--- src/rtl/idct_ctrl_pkg.sv ---
// rtl/idct_ctrl_pkg.sv - shared types and constants for the IDCT sequencing controller
package idct_ctrl_pkg;

    typedef enum logic [2:0] {
        ST_IDLE,
        ST_LOAD,
        ST_ROW_ISS,
        ST_ROW_WAIT,
        ST_COL_ISS,
        ST_COL_WAIT,
        ST_DRAIN
    } state_e;

    localparam logic [1:0] MODE_8X8 = 2'b01;
    localparam logic [1:0] MODE_4X4 = 2'b00;

    localparam int N8 = 8;
    localparam int N4 = 4;

    // Wide enough to hold 64 without wrapping.
    localparam int CNT_W = 7;

    function automatic logic mode_is_valid(input logic [1:0] m);
        return (m == MODE_8X8) || (m == MODE_4X4);
    endfunction

endpackage

--- src/rtl/idct_idx_cnt.sv ---
// rtl/idct_idx_cnt.sv - up counter with clear, increment and terminal count against a limit
module idct_idx_cnt
    import idct_ctrl_pkg::*;
#(
    parameter int W = CNT_W
) (
    input  logic         clk,
    input  logic         rst_n,
    input  logic         clr,
    input  logic         inc,
    input  logic [W-1:0] limit,
    output logic [W-1:0] count,
    output logic         last
);

    logic [W-1:0] count_q;
    logic [W-1:0] count_d;

    // Clear wins over increment.
    always_comb begin
        count_d = count_q;
        if (clr) begin
            count_d = '0;
        end else if (inc) begin
            count_d = count_q + W'(1);
        end
    end

    always_ff @(posedge clk or negedge rst_n) begin
        if (!rst_n) begin
            count_q <= '0;
        end else begin
            count_q <= count_d;
        end
    end

    assign count = count_q;
    assign last  = ((count_q + W'(1)) == limit);

endmodule

--- src/rtl/idct_seq_ctrl.sv ---
// rtl/idct_seq_ctrl.sv - load / row pass / column pass / drain sequencer for the IDCT datapath
module idct_seq_ctrl
    import idct_ctrl_pkg::*;
#(
    parameter int AW = 6,
    parameter int VW = 3
) (
    input  logic          clk,
    input  logic          rst_n,
    input  logic          start,
    input  logic [1:0]    mode,
    input  logic          in_valid,
    output logic          in_ready,
    output logic          coef_we,
    output logic [AW-1:0] coef_addr,
    output logic          dp_start,
    output logic          pass,
    output logic [VW-1:0] vec_idx,
    input  logic          dp_done,
    output logic          out_valid,
    input  logic          out_ready,
    output logic [AW-1:0] out_addr,
    output logic          busy,
    output logic          done,
    output logic          err
);

    localparam int VEC_W = VW + 1;

    localparam logic [CNT_W-1:0] BLK8 = CNT_W'(N8 * N8);
    localparam logic [CNT_W-1:0] BLK4 = CNT_W'(N4 * N4);
    localparam logic [VEC_W-1:0] VEC8 = VEC_W'(N8);
    localparam logic [VEC_W-1:0] VEC4 = VEC_W'(N4);

    state_e state_q, state_d;
    logic   n8_q, n8_d;
    logic   done_q, done_d;
    logic   err_q, err_d;

    logic             cnt_clr, cnt_inc, cnt_last;
    logic             vec_clr, vec_inc, vec_last;
    logic [CNT_W-1:0] cnt, cnt_lim;
    logic [VEC_W-1:0] vec, vec_lim;

    assign cnt_lim = n8_q ? BLK8 : BLK4;
    assign vec_lim = n8_q ? VEC8 : VEC4;

    idct_idx_cnt #(.W(CNT_W)) u_cnt (
        .clk   (clk),
        .rst_n (rst_n),
        .clr   (cnt_clr),
        .inc   (cnt_inc),
        .limit (cnt_lim),
        .count (cnt),
        .last  (cnt_last)
    );

    idct_idx_cnt #(.W(VEC_W)) u_vec (
        .clk   (clk),
        .rst_n (rst_n),
        .clr   (vec_clr),
        .inc   (vec_inc),
        .limit (vec_lim),
        .count (vec),
        .last  (vec_last)
    );

    always_comb begin
        state_d = state_q;
        n8_d    = n8_q;
        done_d  = 1'b0;
        err_d   = 1'b0;
        cnt_clr = 1'b0;
        cnt_inc = 1'b0;
        vec_clr = 1'b0;
        vec_inc = 1'b0;
        case (state_q)
            ST_IDLE: begin
                if (start) begin
                    if (mode_is_valid(mode)) begin
                        n8_d    = (mode == MODE_8X8);
                        cnt_clr = 1'b1;
                        vec_clr = 1'b1;
                        state_d = ST_LOAD;
                    end else begin
                        err_d = 1'b1;
                    end
                end
            end
            ST_LOAD: begin
                if (in_valid) begin
                    cnt_inc = 1'b1;
                    if (cnt_last) begin
                        vec_clr = 1'b1;
                        state_d = ST_ROW_ISS;
                    end
                end
            end
            // dp_done is only looked at in the WAIT states, never in ISS.
            ST_ROW_ISS: state_d = ST_ROW_WAIT;
            ST_ROW_WAIT: begin
                if (dp_done) begin
                    if (vec_last) begin
                        vec_clr = 1'b1;
                        state_d = ST_COL_ISS;
                    end else begin
                        vec_inc = 1'b1;
                        state_d = ST_ROW_ISS;
                    end
                end
            end
            ST_COL_ISS: state_d = ST_COL_WAIT;
            ST_COL_WAIT: begin
                if (dp_done) begin
                    if (vec_last) begin
                        vec_clr = 1'b1;
                        cnt_clr = 1'b1;
                        state_d = ST_DRAIN;
                    end else begin
                        vec_inc = 1'b1;
                        state_d = ST_COL_ISS;
                    end
                end
            end
            ST_DRAIN: begin
                if (out_ready) begin
                    cnt_inc = 1'b1;
                    if (cnt_last) begin
                        done_d  = 1'b1;
                        state_d = ST_IDLE;
                    end
                end
            end
            default: state_d = ST_IDLE;
        endcase
    end

    always_ff @(posedge clk or negedge rst_n) begin
        if (!rst_n) begin
            state_q <= ST_IDLE;
            n8_q    <= 1'b1;
            done_q  <= 1'b0;
            err_q   <= 1'b0;
        end else begin
            state_q <= state_d;
            n8_q    <= n8_d;
            done_q  <= done_d;
            err_q   <= err_d;
        end
    end

    assign in_ready  = (state_q == ST_LOAD);
    assign coef_we   = in_ready & in_valid;
    assign coef_addr = in_ready ? AW'(cnt) : '0;
    assign dp_start  = (state_q == ST_ROW_ISS) || (state_q == ST_COL_ISS);
    assign pass      = (state_q == ST_COL_ISS) || (state_q == ST_COL_WAIT);
    assign vec_idx   = VW'(vec);
    assign out_valid = (state_q == ST_DRAIN);
    assign out_addr  = out_valid ? AW'(cnt) : '0;
    assign busy      = (state_q != ST_IDLE);
    assign done      = done_q;
    assign err       = err_q;

endmodule

--- config.mk ---
export PLATFORM = ihp-sg13g2
export DESIGN_NAME = idct_seq_ctrl
export DESIGN_NICKNAME = d
export VERILOG_FILES = /design/src/rtl/idct_ctrl_pkg.sv /design/src/rtl/idct_idx_cnt.sv /design/src/rtl/idct_seq_ctrl.sv
export SDC_FILE = /design/constraint.sdc
export NUM_CORES = 1
export LEC_CHECK = 0
export BUFFER_PORTS_ARGS = -buffer_cell sg13g2_buf_1
export CAP_MARGIN = 40
export CELL_PAD_IN_SITES_DETAIL_PLACEMENT = 0
export CELL_PAD_IN_SITES_GLOBAL_PLACEMENT = 1
export CORE_MARGIN = 24
export CORE_UTILIZATION = 39
export CTS_CLUSTER_SIZE = 7
export DETAILED_ROUTE_END_ITERATION = 7
export PLACE_DENSITY_LB_ADDON = 0.1
export SLEW_MARGIN = 0
export SYNTH_ARGS = -nofsm -noshare
export SYNTH_HDL_FRONTEND = slang
export SYNTH_HIERARCHICAL = 1
export SYNTH_SLANG_ARGS = --single-unit
--- constraint.sdc ---
create_clock -name clk -period 1.3 [get_ports clk]
set_input_delay 0.195 -clock clk [delete_from_list [all_inputs] [get_ports clk]]
set_output_delay 0.195 -clock clk [all_outputs]
set_load 0.02 [all_outputs]
==> metrics.md <==
| Metric | Value |
|---|---|
| Crit path buffers/inverters | `1` |
| Worst Path Required | `between 1 and 1.5 ns` |
| Tap Count | `0` |
| CTS Buf Count | `5` |
| Placed Instance Area | `2680 um^2` |
| Largest net degree at the start of global routing | `9` |
| Leak | `180 nW` |
| RSZ-0062 raised after global routing | `true` |
| Share of layout cells above drive strength 1 | `0.124` |
| Top cell type's share of synthesized area | `0.351` |
| Initial antenna violation count | `0` |
| Hold_buf cts | `0` |
| DRT Wirelength | `4660 um` |
| Startpoint Class | `flip-flop` |
| Worst min path class | `input pin to flip-flop` |
| Synth warnings | `5` |
| Crit share post-route | `0.994` |
| Die height | `126 um` |
| Max-fanout violation count | `0` |
| Metal2 Track Usage GR | `0.0984` |
| DPL Wire Length | `3870 um` |
| TritonCTS clock tree | `done` |
| CP max FO | `4` |
| Multi-input gate area | `1300 um^2` |
| Setup CP Type | `flip-flop to flip-flop` |
| Clock Tree Root | `buf_4` |
| Seq cells post-synth | `17` |
| Drt pass-1 iters | `4` |
| Drt via density | `5.07` |
| Die X | `126 um` |
| Metal4 GRT Util | `0` |
| Post-Layout Inst Area | `2820 um^2` |
| Via count | `roughly 1.1k` |
| Avg Cell Area, Syn | `15.9 um^2` |
| Critical Path Stages | `9` |
| Remaining DRCs | `0` |
| FP Rows | `19` |
| Placer Congestion | `0.511` |
| Post-synth top area cell | `dfrbpq_1` |
| Antenna Cells | `0` |
| Slowest stage delay, CP | `0.22 ns` |
| CP top delay family | `simple AND/OR/NAND/NOR gates` |
| Slew @ Worst Pin | `0.233 ns` |
| Final worst path period need | `between 1 and 1.5 ns` |
| Setup violations, final | `0` |
| Critical Path AT | `1.36 ns` |
| DIE AREA | `15900 um^2` |
| Starting Density | `0.425` |
| Layout Area Growth over Synthesis | `19.0%` |
| Worst Setup End Kind | `flip-flop` |
| Sequential share of the synthesized area | `0.351` |
| Max-cap violation count | `0` |
| Netlist cell types | `31` |
| Worst-case clock skew | `0.00468 ns` |
| Layout Nets | `232` |
| Worst hold margin | `0.167 ns` |
| Max Freq | `774 MHz` |
| Core Footprint | `5580 um^2` |
| Post-route ant nets | `0` |
| I/O Pins | `31` |
| CTS Buffer Depth | `2` |
| PnR worst setup slack | `0.00747 ns` |
| Worst vdd ir | `about 9.0 mV` |
| Grt Metal3 use | `0.0712` |
| Overflow after GRT | `0` |
| Status | `complete, no violations` |
| Place WS | `-0.0533 ns` |
| Flip-flop and latch area | `838 um^2` |
| Cells after Synth | `149` |
| Slowest-stage cell, CP | `dfrbpq_2` |
| First-pass GRT wire length | `roughly 7400 um` |
| Most used cell, CP | `nand3_1` |
| Final Hold Fails | `0` |
| Filler cell count in the final layout | `353` |
| Max transition margin | `0.907` |
| Vias in the first global route | `1165` |
| DRT iter0 DRCs | `62` |
| Synth Cell Area | `2370 um^2` |
| I/O Buffers | `30` |
| WL per Instance | `20.7 um` |
| Pwr dens | `822 nW/um^2` |
| Sink Count | `17` |
| H-tree depth | `2` |
| Worst-path cell chain | `inv_4 > xor2_1 > or3_1 > mux2_1 > a221oi_1 > and2_1 > nand3_1 > nand3_1 > nor2_1` |
| Skew-Pair Late Insertion Delay | `about 0.18 ns` |
| Worst r2r path cells | `9` |
| Post-layout util | `0.505` |
| Most Used Layer, Global Route | `Metal2` |
| Cell depth of the worst hold path | `2` |
| Gr usage total | `0.0417` |
| CTS clock-pin slew for the worst setup and hold paths | `0.04 ns` |
| Largest cells by area after synthesis | `dfrbpq_1 35%, xor2_1 8.6%, buf_16 5.7%` |
| Pins Over Slew Limit | `0` |
cell usage in the layout, fill, tap and decap left out:
cell	synthesis	final
a21oi_1	2	2
nand3_1	10	10
dfrbpq_1	17	14
and3_1	6	5
xor2_1	14	14
nor2b_1	9	9
o21ai_1	5	5
buf_4	0	5
nand2_1	6	6
inv_1	4	6
buf_2	0	4
buf_1	0	53
a21o_1	2	2
and2_2	1	2
nand4_1	3	3
nand3b_1	2	2
inv_4	1	2
a22oi_1	3	3
or3_1	3	3
nor2_2	3	4
mux2_1	4	4
nor3_1	3	2
nor2_1	15	14
or2_2	1	1
dfrbpq_2	0	3
a221oi_1	2	2
a21oi_2	1	1
and3_2	0	1
tielo	1	18
nor3_2	1	2
and2_1	14	13
xnor2_1	6	6
nand2b_1	1	1
nand2_2	3	3
cells by family after synthesis:
| kind of cell | share of synthesized area |
|---|---|
| mux | 0.0306 |
| other cells | 0.00306 |
| xor+xnor | 0.122 |
| compound gates | 0.0696 |
| simple gates | 0.322 |
| buf+inv | 0.101 |
| flops | 0.351 |
report_power, final:
group / switching, mW / internal (mW) / total [mW]
logic: 0.560 / 0.428 / 0.988
clock network: 0.124 / 0.148 / 0.272
registers: 0.114 / 0.945 / 1.06
total: 0.798 / 1.52 / 2.32
routing by layer:
layer / vias to the layer above / wire length, um / share of wire
Metal4: 0 / 20 / 0.0043
Metal3: 8 / 2200 / 0.47
Metal1: 645 / - / -
Metal5: - / 0 / 0
Metal2: 487 / 2440 / 0.52
metrics by stage:
step | TNS [ns] | cells | power (mW)
after floorplan | 0 | 166 | 1.93
after CTS | -0.0223 | 223 | 2.32
after detailed placement | -0.232 | 213 | 2.01
final | 0 | 225 | 2.32
after global placement | -0.000326 | 213 | 2.00
after global routing | -0.996 | 225 | 2.49
path summary, 6_finish.rpt:
| check | from | endpoint | slack (ns) |
|---|---|---|---|
| worst min-delay path | start | err$_DFF_PN0_ | 0.17 |
| worst max register to register | n8_q$_DFFE_PN1P_ | u_vec/count[0]$_DFFE_PN0P_ | 0.007 |
| max in group asynchronous | rst_n | u_vec/count[2]$_DFFE_PN0P_ | 0.75 |
| worst max-delay path | n8_q$_DFFE_PN1P_ | u_vec/count[0]$_DFFE_PN0P_ | 0.007 |
| worst min register to register | u_vec/count[3]$_DFFE_PN0P_ | u_vec/count[3]$_DFFE_PN0P_ | 0.36 |
| min in group asynchronous | rst_n | u_vec/count[0]$_DFFE_PN0P_ | 0.25 |
what timing repair did:
action / in CTS / in global routing
hold endpoints to repair: 0 / 0
endpoints found under the setup margin: 7 / 24
cloned: 0 / 0
setup buffers: 2 / 2
pin swaps: 8 / 5
resized for setup: 4 / 6
Yosys cell counts:
cell      count
a21o_1        2
a21oi_1       2
a21oi_2       1
a221oi_1      2
a22oi_1       3
and2_1       14
and2_2        1
and3_1        6
buf_16        3
buf_8         3
dfrbpq_1     17
inv_1         4
inv_4         1
mux2_1        4
nand2_1       6
nand2_2       3
nand2b_1      1
nand3_1      10
nand3b_1      2
nand4_1       3
nor2_1       15
nor2_2        3
nor2b_1       9
nor3_1        3
nor3_2        1
o21ai_1       5
or2_2         1
or3_1         3
tielo         1
xnor2_1       6
xor2_1       14
area by class of cell:
class,instances,area share
repair buffers,57,0.149
clock inverters,3,0.00579
inverters,5,0.0135
clock buffers,5,0.0257
tie cells,18,0.0463
multi-input cells,120,0.462
flip-flops and latches,17,0.297
registers in the layout, indices dropped and copies added (netlist names):
register	flops
state_q	3
n8_q	1
u_vec/count	4
done	1
err	1
u_cnt/count	7
Power figures use the tool's default switching activity.
